## src/rtl/galaga_lib.sv

```systemverilog
// Shared constants and types for the Galaga ship projectile path.
package galaga_lib;
    localparam int NP         = 10;
    localparam int COORD_W    = 10;
    localparam int PROJ_SPEED = 6;
    localparam int X_OFFSET   = 15;
    localparam int PROJ_H     = 8;

    typedef enum logic {IDLE = 1'b0, FLY = 1'b1} proj_state_t;

    function automatic int popcount(input logic [NP-1:0] v);
        int n;
        n = 0;
        for (int i = 0; i < NP; i++) n += int'(v[i]);
        return n;
    endfunction
endpackage

```

## src/rtl/ship_projectile_pool_slot.sv

```systemverilog
// One ship projectile slot: IDLE/FLY state machine plus position registers.
import galaga_lib::*;

module proj_slot #(
    parameter int COORD_W    = galaga_lib::COORD_W,
    parameter int PROJ_SPEED = galaga_lib::PROJ_SPEED,
    parameter int X_OFFSET   = galaga_lib::X_OFFSET,
    parameter int PROJ_H     = galaga_lib::PROJ_H
) (
    input  logic               frame_clk,
    input  logic               Reset,
    input  logic               activate,
    input  logic               hit,
    input  logic               freeze,
    input  logic [COORD_W-1:0] ship_x,
    input  logic [COORD_W-1:0] ship_y,
    output logic               en,
    output logic [COORD_W-1:0] x,
    output logic [COORD_W-1:0] y
);
    localparam logic [COORD_W-1:0] SPEED = COORD_W'(PROJ_SPEED);
    localparam logic [COORD_W-1:0] XOFF  = COORD_W'(X_OFFSET);
    localparam logic [COORD_W-1:0] HGT   = COORD_W'(PROJ_H);

    proj_state_t state, next_state;
    logic        launch, move;

    always_ff @(posedge frame_clk) begin
        if (Reset) state <= IDLE;
        else       state <= next_state;
    end

    // Hit takes precedence over top exit so a slot retires exactly once.
    always_comb begin
        next_state = state;
        case (state)
            IDLE: if (activate && !freeze) next_state = FLY;
            FLY: begin
                if (hit)                        next_state = IDLE;
                else if (!freeze && y < SPEED)  next_state = IDLE;
            end
            default: next_state = IDLE;
        endcase
    end

    always_comb begin
        en     = (state == FLY);
        launch = (state == IDLE) && activate && !freeze;
        move   = (state == FLY) && !hit && !freeze && (y >= SPEED);
    end

    always_ff @(posedge frame_clk) begin
        if (Reset) begin
            x <= '0;
            y <= '0;
        end else if (launch) begin
            x <= ship_x + XOFF;
            y <= (ship_y < HGT) ? '0 : ship_y - HGT;
        end else if (move) begin
            y <= y - SPEED;
        end
    end
endmodule

```

## src/rtl/ship_projectile_pool.sv

```systemverilog
// Pool of NP ship projectile slots with packed coordinate outputs.
// Optional shot statistics counters are enabled with PROJ_SHOT_STATS_EN.
import galaga_lib::*;

module ship_projectile_pool #(
    parameter int NP         = galaga_lib::NP,
    parameter int COORD_W    = galaga_lib::COORD_W,
    parameter int PROJ_SPEED = galaga_lib::PROJ_SPEED,
    parameter int X_OFFSET   = galaga_lib::X_OFFSET,
    parameter int PROJ_H     = galaga_lib::PROJ_H
) (
    input  logic                  frame_clk,
    input  logic                  Reset,
    input  logic [NP-1:0]         ProjActvt,
    input  logic [COORD_W-1:0]    ShipX,
    input  logic [COORD_W-1:0]    ShipY,
    input  logic [NP-1:0]         ProjHit,
    input  logic                  Freeze,
    output logic [NP-1:0]         ProjEn,
    output logic [NP*COORD_W-1:0] ProjX,
    output logic [NP*COORD_W-1:0] ProjY
`ifdef PROJ_SHOT_STATS_EN
    ,
    output logic [15:0]           ShotsFired,
    output logic [15:0]           ShotsHit
`endif
);
    logic [NP-1:0][COORD_W-1:0] slot_x, slot_y;

    for (genvar i = 0; i < NP; i++) begin : g_slot
        proj_slot #(
            .COORD_W(COORD_W), .PROJ_SPEED(PROJ_SPEED),
            .X_OFFSET(X_OFFSET), .PROJ_H(PROJ_H)
        ) u_slot (
            .frame_clk (frame_clk),
            .Reset     (Reset),
            .activate  (ProjActvt[i]),
            .hit       (ProjHit[i]),
            .freeze    (Freeze),
            .ship_x    (ShipX),
            .ship_y    (ShipY),
            .en        (ProjEn[i]),
            .x         (slot_x[i]),
            .y         (slot_y[i])
        );
    end

    assign ProjX = slot_x;
    assign ProjY = slot_y;

`ifdef PROJ_SHOT_STATS_EN
    // ProjEn mirrors the FLY state, so acceptance can be derived here.
    logic [NP-1:0] launch_acc, hit_acc;
    logic [16:0]   fired_sum, hit_sum;

    always_comb begin
        launch_acc = ProjActvt & ~ProjEn & {NP{~Freeze}};
        hit_acc    = ProjHit & ProjEn;
        fired_sum  = {1'b0, ShotsFired} + 17'(popcount(launch_acc));
        hit_sum    = {1'b0, ShotsHit}   + 17'(popcount(hit_acc));
    end

    always_ff @(posedge frame_clk) begin
        if (Reset) begin
            ShotsFired <= '0;
            ShotsHit   <= '0;
        end else begin
            ShotsFired <= fired_sum[16] ? 16'hFFFF : fired_sum[15:0];
            ShotsHit   <= hit_sum[16]   ? 16'hFFFF : hit_sum[15:0];
        end
    end
`endif
endmodule

```

## config.mk

```make
export PLATFORM = asap7
export DESIGN_NAME = ship_projectile_pool
export DESIGN_NICKNAME = d
export VERILOG_FILES = /design/src/rtl/galaga_lib.sv /design/src/rtl/ship_projectile_pool_slot.sv /design/src/rtl/ship_projectile_pool.sv
export SDC_FILE = /design/constraint.sdc
export NUM_CORES = 1
export LEC_CHECK = 0
export BUFFER_PORTS_ARGS = -buffer_cell BUFx4_ASAP7_75t_R
export CAP_MARGIN = 20
export CELL_PAD_IN_SITES_DETAIL_PLACEMENT = 0
export CELL_PAD_IN_SITES_GLOBAL_PLACEMENT = 1
export CORE_AREA = 0.5 0.5 19.9 20.1
export CORNER = TC
export CTS_BUF_LIST = BUFx16f_ASAP7_75t_R
export DETAILED_ROUTE_END_ITERATION = 6
export DIE_AREA = 0 0 20.4 20.6
export PLACE_DENSITY_LB_ADDON = 0.2
export RECOVER_POWER = 50
export SETUP_SLACK_MARGIN = 10.0
export SYNTH_ARGS = -nofsm -noshare
export SYNTH_HDL_FRONTEND = slang
export SYNTH_SLANG_ARGS = --single-unit
```

## constraint.sdc

```tcl
# times in ps, capacitances in fF
create_clock -name frame_clk -period 340 [get_ports frame_clk]
set_input_delay 68 -clock frame_clk [delete_from_list [all_inputs] [get_ports frame_clk]]
set_output_delay 68 -clock frame_clk [all_outputs]
set_load 0.5 [all_outputs]
```

## After elaboration in Yosys (flattened, before gate mapping)

Index checks and enable logic that the tools add are counted.

- Register bits after elaboration: 210
- Input bits: 43
- Output and inout port bits: 210
- Word-level logic and storage cells: 225

- Add/subtract/negate cells: 12
- Order comparisons: 21
- Multiplexer cells: 61
- Bitwise logic cells: 10
- Reductions and logical operators: 91

Operators by type and width:

| operator | number |
|---|---|
| $mux W10 | 21 |
| $ge A10 B3 Y1 const B | 10 |
| $lt A10 B3 Y1 const B | 10 |
| $sub A10 B3 Y10 const B | 10 |
| $logic_and A1 B1 Y1 | 70 |
| $mux W1 | 30 |
| $pmux W1 S2 | 10 |
| $reduce_bool A2 Y1 | 10 |
| $logic_not A1 Y1 | 11 |
| $add A10 B4 Y10 const B | 1 |
| $lt A10 B4 Y1 const B | 1 |
| $not A1 Y1 | 10 |
| $sub A10 B4 Y10 const B | 1 |

## Depth between registers and ports, before layout

Gate-level depths: netlist of run 1.

- Depth in word-level cells: 6
- Mapped depth: 8
- Mapped depth without buffers: 5

## Cells and area by module

A second synthesis of run 1 with hierarchy kept.

- Cell total of the unflattened synthesis: 1566
- Area total of the unflattened synthesis: 192.893 um2

Modules (own cells, without submodules):

| module | instances | cells an instance | area an instance (um2) | seq. area each (um2) |
|---|---|---|---|---|
| proj_slot at g_slot[0].u_slot ... | 9 | 155 | 19.012 | 6.124 |
| proj_slot at g_slot[9].u_slot | 1 | 171 | 21.783 | 6.124 |

## Worst setup path after synthesis of run 1

Ideal clock, no wire load.

- Path type: flip-flop to flip-flop
- Start point: reg g_slot[8].u_slot.y[4]
- End point: reg g_slot[8].u_slot.y[8]
- Library setup time: 20.3 ps
- Arrival time: 251.9 ps
- Data required time: 319.7 ps
- Path slack: 67.8 ps
- Cell stages (with the launch flop): 7
- Buffers on the path: 1
- Clock period less this slack: 272.2 ps
- Path through: DFFHQNx1 > OA211x2 > BUFx2 > AND2x2 > AOI21x1 > AND5x1 > AO221x2

- Longest elaborated chain between the ends: 3
- Elaborated cells between the ends (all ways): 6
- Classes of those cells: 1 x add/sub; 1 x order compare; 2 x mux; 2 x reduce/logical

Ends and longest elaborated chain:

| what | line | RTL |
|---|---|---|
| start: declaration | ship_projectile_pool_slot.sv:19 | `output logic [COORD_W-1:0] y` |
| start signal: assignment | ship_projectile_pool_slot.sv:58 | `y <= (ship_y < HGT) ? '0 : ship_y - HGT;` |
| start signal: assignment | ship_projectile_pool_slot.sv:60 | `y <= y - SPEED;` |
| $sub A10 B3 Y10 or $ge A10 B3 Y1 (tied branches) | ship_projectile_pool_slot.sv:60, ship_projectile_pool_slot.sv:49 |  |
| $mux W10 or $logic_and A1 B1 Y1 (tied branches) | ship_projectile_pool_slot.sv:59, ship_projectile_pool_slot.sv:49 |  |
| $mux W10 or $reduce_bool A2 Y1 (tied branches) | -- |  |

Parallel ways exist; a longest one is shown, timed or not. The select of a mux whose other input is x is not followed.
A chain may end at the register's enable or synchronous reset.

## Worst setup path after layout of run 1

- Start point: in Freeze
- End point: reg g_slot[2].u_slot.y[8]

- Longest elaborated chain between the ends: 4
- Elaborated cells between the ends (all ways): 6
- Classes of those cells: 1 x mux; 5 x reduce/logical

Ends and longest elaborated chain:

| what | line | RTL |
|---|---|---|
| start: declaration | ship_projectile_pool.sv:18 | `input logic Freeze,` |
| $logic_not A1 Y1 * | ship_projectile_pool_slot.sv:48, ship_projectile_pool_slot.sv:49 |  |
| $logic_and A1 B1 Y1 (2 in series) | ship_projectile_pool_slot.sv:49 | `move = (state == FLY) && !hit && !freeze && (y >= SPEED);` |
| $reduce_bool A2 Y1 (no line) | -- |  |
| end signal: assignment | ship_projectile_pool_slot.sv:58 |  |
| end signal: assignment | ship_projectile_pool_slot.sv:60 |  |
| end: declaration | ship_projectile_pool_slot.sv:19 |  |

Every way passes the cells marked *; elsewhere a longest branch is shown, timed or not.

==> results of run 1 <==
## critical path, delay by kind of cell
kind | cells | cell delay (ps)
compound gates | 3 | 94
simple gates | 2 | 69
buf+inv | 2 | 81
## through the flow
stage	hold WS, ps	power, uW	std cells	cell area, um2
2_1_floorplan	64.2	1140	1342	162
3_3_place_gp	66.0	1280	1691	190
3_5_place_dp	65.7	1280	1691	190
4_1_cts	28.4	1880	1715	196
5_1_grt	27.7	1910	1715	195
6_report	29.3	1870	1715	195
## power by group through the flow
stage	logic [uW]	registers, uW	clock network, uW
finish	420	839	610
global route	440	841	632
CTS	424	840	613
detailed placement	423	862	0
global placement	422	862	0
floorplan	281	856	0
## cell type report
type	instances	area, um2
flip-flops and latches	210	61.2
inverters	238	10.4
fillers	2021	181
well taps	144	4.20
clock inverters	8	0.510
repair buffers	295	29.6
multi-input cells	804	83.8
clock buffers	16	5.13
## synthesized netlist by cell type (8+ instances only)
cell	n
INVx1_ASAP7_75t_R	238
AO31x2_ASAP7_75t_R	8
AND4x1_ASAP7_75t_R	21
OA211x2_ASAP7_75t_R	85
XNOR2x2_ASAP7_75t_R	16
NOR2x1_ASAP7_75t_R	27
AND5x1_ASAP7_75t_R	11
OAI21x1_ASAP7_75t_R	26
OR4x1_ASAP7_75t_R	16
DFFHQNx1_ASAP7_75t_R	210
OR2x2_ASAP7_75t_R	65
AND2x2_ASAP7_75t_R	32
OA22x2_ASAP7_75t_R	15
AOI21x1_ASAP7_75t_R	113
NAND2x1_ASAP7_75t_R	77
BUFx2_ASAP7_75t_R	83
AO21x1_ASAP7_75t_R	117
AND3x1_ASAP7_75t_R	41
OA21x2_ASAP7_75t_R	34
OR3x1_ASAP7_75t_R	60
## registers in the layout, indices dropped and copies added, names as in the netlist
| signal | flops |
|---|---|
| g_slot.u_slot.en | 10 |
| g_slot.u_slot.y | 100 |
| g_slot.u_slot.x | 100 |
## logic make-up (layout without fill, tap and decap cells)
family,count (synthesis),after routing,synth area share [%]
flip-flops,210,210,37.7
AND/OR/NAND/NOR,363,363,20.6
AO/OA/AOI/OAI,424,424,29.4
XOR/XNOR,17,17,1.68
buffers and inverters,328,557,10.6
## worst min-delay path by stage
stage                                                  start                                 end  slack, ps  cells past startpoint
after floorplan           g_slot[0].u_slot.x[5]$_SDFFE_PP0P_  g_slot[0].u_slot.x[5]$_SDFFE_PP0P_         64                      2
after global placement    g_slot[3].u_slot.x[5]$_SDFFE_PP0P_  g_slot[3].u_slot.x[5]$_SDFFE_PP0P_         66                      2
after CTS                                         ProjHit[8]      g_slot[8].u_slot.en$_SDFF_PP0_         28                      3
final                                             ProjHit[0]      g_slot[0].u_slot.en$_SDFF_PP0_         29                      3
after detailed placement  g_slot[5].u_slot.x[7]$_SDFFE_PP0P_  g_slot[5].u_slot.x[7]$_SDFFE_PP0P_         66                      2
after global routing                              ProjHit[8]      g_slot[8].u_slot.en$_SDFF_PP0_         28                      3
## routing by layer
metal	track usage (%)	vias up
M3	25.1	789
M2	29.6	7073
M7	0	-
M1	-	4946
M6	0	0
M5	2.06	0
M4	2.42	177
==> out/results.md, run 1 <==
## Cells and area
- 1,606 — Nets
- BUFx4_ASAP7_75t_R — most common cell after layout, fill and taps aside
- 0 — diode insertion count for antenna repair
- 51.9% — Layout Utilization
- BUFx4_ASAP7_75t_R (251), INVx1_ASAP7_75t_R (238), DFFHQNx1_ASAP7_75t_R (210) — commonest non-fill, non-tap cells in the layout
- 37.3% — share of layout cells above drive strength 1
- 20.0% — Synth-to-Final Area Change

## Die
- 420 um2 — DIE AREA
- 20.6 um — vertical die dimension
- 253 — I/O pin total
- 376 um2 — area inside the core boundary
- 72 — number of placement rows
- 43.2% — initial core utilization
- 20.4 um — Horiz. Die Dim

## Routing
- 2.13 mm — M3 wire length
- 1.74 mm — Routed M2 length
- 2.54 um — average wire per standard cell
- 0 — number of nets with antenna violations after detailed routing
- 371 um — amount of wire on M4 after detailed routing
- 251 — Iter 0 DRT Violations
- 4 — count of TritonRoute iterations in the first routing pass
- M5 — Top Layer Used
- 13,000 — via count
- 0 — post-route DRC violation count
- 4.36 mm — total length of routed wires
- 7.57 — ratio of routed vias to standard cells

## Logic synthesis
- DFFHQNx1_ASAP7_75t_R (38%), AOI21x1_ASAP7_75t_R (8.1%), INVx1_ASAP7_75t_R (6.4%) — largest cells by area after synthesis
- 1,342 — number of instances in the synthesized netlist
- 37.7% — sequential element share of the synthesized area
- 162 um2 — summed instance area of the synthesized netlist
- 1 — count of warnings emitted by yosys
- 1,385 — nets in the synthesized netlist
- 37.7% — fraction of post-synthesis cell area in the top cell type by area
- DFFHQNx1_ASAP7_75t_R — most area-hungry cell type in the Yosys netlist
- 210 — count of state elements after synthesis
- 0.121 um2 — mean cell area of the mapped netlist
- 0% — post-synthesis async set-or-reset flop share
- 40 — post-synth cell types
- DFFHQNx1_ASAP7_75t_R — main flop type after synthesis

## STA
- 62.0 ps — final critical-path setup slack
- 3600 MHz — Achievable Freq
- 0 — hold violation count in the final report
- 278 ps — minimum period implied by the final worst setup slack
- 0 ps — Sum Neg Setup Slack
- 5.25 ps — maximum clock skew at final layout
- 0 — setup violation total in the final timing report
- 0 — number of pins exceeding their max-slew limit in the final report
- 39.0% — slew margin rel.
- 81.8% — Tcrit/Tclk final
- 195 ps — Worst-Margin Slew
- false — RSZ-0062 raised after global routing

## Placement
- 0.567 — placer congestion estimate
- 19.6 ps — Placement Setup Slack
- 3.15 mm — post-detail-place hpwl
- 252 — IO buf count

## Global routing
- 0 — remaining global-route overflow
- 12.2% — overall routing resource usage
- 11,700 — number of global-route vias before repair
- 125 — maximum number of pins on one net before global-route repair
- 6.49 mm — first-pass GRT wire length

## Worst setup path
- 11 — largest fanout of any net on the critical path
- 48 ps — largest stage delay on the critical path
- 5 — FF-to-FF path depth
- 324 ps — CP arrival
- 386 ps — data required time at the worst endpoint
- Freeze — CP Launch Point
- input pin — Worst Setup Start Kind
- g_slot[2].u_slot.y[8]$_SDFFE_PP0P_ — capture point of the worst path
- 64 ps — Reg2Reg Setup Slack
- BUFx2 > BUFx2 > OR3x1 > AO31x2 > NAND2x1 > OA22x2 > AOI21x1 — cell chain of the critical path
- flop — element type at the critical path end
- BUFx2_ASAP7_75t_R — Worst path most repeated cell
- g_slot[8].u_slot.y[4]$_SDFFE_PP0P_ — R2R Path Start
- BUFx2_ASAP7_75t_R — highest-delay cell along the critical path
- g_slot[8].u_slot.y[8]$_SDFFE_PP0P_ — reg-to-reg endpoint
- input pin to flop — classification of the worst setup path

## Pwr
- 526 uW — switching power
- 28.1% — switching share of power
- 32.6% — part of the total power dissipated in the clock network
- 0.192 uW — leakage
- 22.5% — part of the power in combinational logic
- 44.9% — proportion of power drawn by flip-flops and latches
- 1340 uW — Internal
- 0.00435 V — VDD IR max
- 9590 nW/um2 — power per standard cell area

## Clocking
- 3 — number of buffers on the longest clock path
- 0 — number of buffers added to fix hold violations after cts
- 14 — number of CTS-inserted buffers
- 19 ps — CTS clk-pin slew, worst paths
- done — TritonCTS clock tree
- 1 — number of H-tree levels
- BUFx16f_ASAP7_75t_R — clock root buffer
- 0 — post-CTS setup buffers
- 0 — Gates resized, CTS repair
- 210 — number of sinks on the clock net
- 69 ps — Clock Latency Late Sink

## Flow run
- 0 — total of max-cap violations

## Min path
- input pin to flop — type of the worst min-delay path

## Run status
- completed — result of the run

Note: power is estimated with default switching activity, not from simulation.
==> inputs of run 2 (changes only) <==
--- a/config.mk
+++ b/config.mk
@@ -9,11 +9,11 @@
 export CAP_MARGIN = 20
 export CELL_PAD_IN_SITES_DETAIL_PLACEMENT = 0
 export CELL_PAD_IN_SITES_GLOBAL_PLACEMENT = 1
-export CORE_AREA = 0.5 0.5 19.9 20.1
+export CORE_AREA = 0.5 0.5 21.1 21.3
 export CORNER = TC
 export CTS_BUF_LIST = BUFx16f_ASAP7_75t_R
 export DETAILED_ROUTE_END_ITERATION = 6
-export DIE_AREA = 0 0 20.4 20.6
+export DIE_AREA = 0 0 21.6 21.8
 export PLACE_DENSITY_LB_ADDON = 0.2
 export RECOVER_POWER = 50
 export SETUP_SLACK_MARGIN = 10.0
==> constraint.sdc (replaced) <==
# times in ps, capacitances in fF
create_clock -name frame_clk -period 230 [get_ports frame_clk]
set_input_delay 46 -clock frame_clk [delete_from_list [all_inputs] [get_ports frame_clk]]
set_output_delay 46 -clock frame_clk [all_outputs]
set_load 0.5 [all_outputs]
==> out/results.md, run 2 (synthesis results as in run 1) <==
## Worst setup path
- flop to flop — classification of the worst setup path
- 55 ps — largest stage delay on the critical path, +6 ps
- -10 ps — Reg2Reg Setup Slack, -74 ps
- buffers and inverters — gate family responsible for the most delay along the worst path
- 300 ps — CP arrival, -23 ps
- flop — element type at the critical path end
- BUFx3_ASAP7_75t_R — Worst path most repeated cell
- flop — Worst Setup Start Kind
- DFFHQNx1_ASAP7_75t_R — highest-delay cell along the critical path
- BUFx3 > INVx2 > BUFx3 > OR3x2 > BUFx6f > OR2x2 > OA211x2 — cell chain of the critical path
- 290 ps — data required time at the worst endpoint, -96 ps
- 4 — WP buf/inv, +2
- 10 — largest fanout of any net on the critical path, -1

## Cells and area
- BUFx3_ASAP7_75t_R (316), DFFHQNx1_ASAP7_75t_R (209), BUFx4_ASAP7_75t_R (162) — commonest non-fill, non-tap cells in the layout
- 87.4 um2 — combined area of the multi-input logic cells, +4.3%
- 2,266 — number of filler instances in the final layout, +12%
- 0 — diode insertion count for antenna repair, unchanged
- 1,968 — Nets, +23%
- BUFx3_ASAP7_75t_R — most common cell after layout, fill and taps aside
- 240 um2 — final instance area, +23%
- 47.5% — Synth-to-Final Area Change
- 55.1% — share of layout cells above drive strength 1, +18 points
- 61.3 um2 — sequential cell area, about the same

## Global routing
- 11.9% — overall routing resource usage, -0.32 points
- 61 — maximum number of pins on one net before global-route repair, -51%
- 13,300 — number of global-route vias before repair, +14%
- 7.11 mm — first-pass GRT wire length, +9.5%
- 0 — remaining global-route overflow, unchanged

## Routing
- 7.04 — ratio of routed vias to standard cells, -7.0%
- 0 — post-route DRC violation count, unchanged
- 1.89 mm — Routed M2 length, +8.7%
- 0 — number of nets with antenna violations after detailed routing, unchanged
- 14,700 — via count, +13%
- 4.88 mm — total length of routed wires, +12%
- 5 — count of TritonRoute iterations in the first routing pass, +1
- 209 — Iter 0 DRT Violations, -17%
- 2.34 um — average wire per standard cell, -7.8%
- 2.47 mm — M3 wire length, +16%
- 399 um — amount of wire on M4 after detailed routing, +7.5%

## Die
- 253 — I/O pin total, unchanged
- 471 um2 — DIE AREA, +12%
- 421 um2 — area inside the core boundary, +12%
- 21.8 um — vertical die dimension, +5.8%
- 38.6% — initial core utilization, -4.6 points
- 21.6 um — Horiz. Die Dim, +5.9%
- 76 — number of placement rows, +5.6%

## STA
- 6.14 ps — maximum clock skew at final layout, +0.893 ps
- 64.4% — slew margin rel., +25 points
- 0 — hold violation count in the final report, unchanged
- -116 ps — Sum Neg Setup Slack, -116 ps
- true — RSZ-0062 raised after global routing
- 114 ps — Worst-Margin Slew, -81.4 ps
- -10.3 ps — final critical-path setup slack, -72.3 ps
- 240 ps — minimum period implied by the final worst setup slack
- 22 — setup violation total in the final timing report, +22
- 0 — number of pins exceeding their max-slew limit in the final report, unchanged
- 104% — Tcrit/Tclk final
- 4160 MHz — Achievable Freq

## Placement
- 3.48 mm — post-detail-place hpwl, +11%
- 212 um2 — instance area at placement, +12%
- 0.575 — placer congestion estimate, +1.3%
- -47.2 ps — Placement Setup Slack, -66.7 ps
- 252 — IO buf count, unchanged

## Pwr
- 3050 uW — Power, Total, +63%
- 0.00569 V — VDD IR max, +31%
- 12,700 nW/um2 — power per standard cell area, +33%
- 0.278 uW — leakage, +45%

## Run status
- finished with violations — result of the run
- setup timing — violations in the final reports

## Clocking
- 1 — number of H-tree levels, unchanged
- 0 — number of buffers added to fix hold violations after cts, unchanged
- 69 ps — Clock Latency Late Sink, about the same
- 17 ps — CTS clk-pin slew, worst paths, -2 ps
- BUFx16f_ASAP7_75t_R — clock root buffer
- done — TritonCTS clock tree
- 3 — number of buffers on the longest clock path, unchanged
- 14 — number of CTS-inserted buffers, unchanged
- 210 — number of sinks on the clock net, unchanged

## Flow run
- 0 — total of max-cap violations, unchanged

## Min path
- input pin to flop — type of the worst min-delay path

run 2: changes by cell type in the layout (fill, tap and decap cells not counted), moves of 7 or more:
cell and delta:
BUFx4f_ASAP7_75t_R +20, BUFx4_ASAP7_75t_R -89, INVx1_ASAP7_75t_R -81, BUFx3_ASAP7_75t_R +297, INVx3_ASAP7_75t_R +34, AND2x4_ASAP7_75t_R +7
BUFx6f_ASAP7_75t_R +136, NAND2x1_ASAP7_75t_R -11, NAND2x2_ASAP7_75t_R +11, BUFx2_ASAP7_75t_R -8, AND2x2_ASAP7_75t_R -7, INVx2_ASAP7_75t_R +42
run 2: where the power goes:
| part | switching, uW | internal (uW) | leakage [uW] |
|---|---|---|---|
| clock network | 416 | 520 | 0.00918 |
| registers | 42.6 | 1180 | 0.0471 |
| logic | 392 | 494 | 0.222 |
| total | 850 | 2200 | 0.278 |
run 2: final cells by class:
cell class / instances / area share [%]
sequential: 210 / 25.6
multi-input combinational: 808 / 36.5
timing repair buffer: 653 / 28.5
clock buffer: 17 / 2.28
inverter: 238 / 5.10
clock inverter: 7 / 0.201
tap: 152 / 1.85
run 2: path summary, 6_finish.rpt:
check / endpoint / startpoint / depth (start not counted)
setup / recovery: g_slot[4].u_slot.x[4]$_SDFFE_PP0P_ / g_slot[4].u_slot.en$_SDFF_PP0_ / 7
hold / removal: g_slot[2].u_slot.en$_SDFF_PP0_ / ProjHit[2] / 3
setup reg to reg: g_slot[4].u_slot.x[4]$_SDFFE_PP0P_ / g_slot[4].u_slot.en$_SDFF_PP0_ / 7
hold reg to reg: g_slot[8].u_slot.x[9]$_SDFFE_PP0P_ / g_slot[8].u_slot.x[9]$_SDFFE_PP0P_ / 2
run 2: timing repair:
action	CTS	global route
endpoints found under the setup margin	156	211
setup buffers	106	38
endpoints found under the hold margin	0	0
pin swaps	81	86
cloned	5	5
resized for setup	269	95
run 2: worst register-to-register path, stage by stage, from the launching register on:
cell and delay (ps):
DFFHQNx1_ASAP7_75t_R 55, BUFx3_ASAP7_75t_R 23, INVx2_ASAP7_75t_R 9, BUFx3_ASAP7_75t_R 17, OR3x2_ASAP7_75t_R 40, BUFx6f_ASAP7_75t_R 25, OR2x2_ASAP7_75t_R 30, OA211x2_ASAP7_75t_R 34
run 2: layer usage:
layer / share of wire [%] / GRT usage (%) / vias to the layer above
M1: - / - / 5682
M2: 39 / 27.8 / 8003
M3: 51 / 25.4 / 821
M4: 8.2 / 2.18 / 172
M5: 2.5 / 2.10 / 0
M6: 0 / 0 / 0
M7: 0 / 0 / -
run 2: stage by stage:
| stage | hold WS, ps | utilization, % | instances |
|---|---|---|---|
| final | 9.83 | 56.9 | 2085 |
| after global routing | 7.66 | 56.9 | 2085 |
| after CTS | 6.65 | 55.5 | 2042 |
| after floorplan | 56.0 | - | 1342 |
| after detailed placement | 65.9 | 50.4 | 1907 |
| after global placement | 66.0 | 50.4 | 1907 |
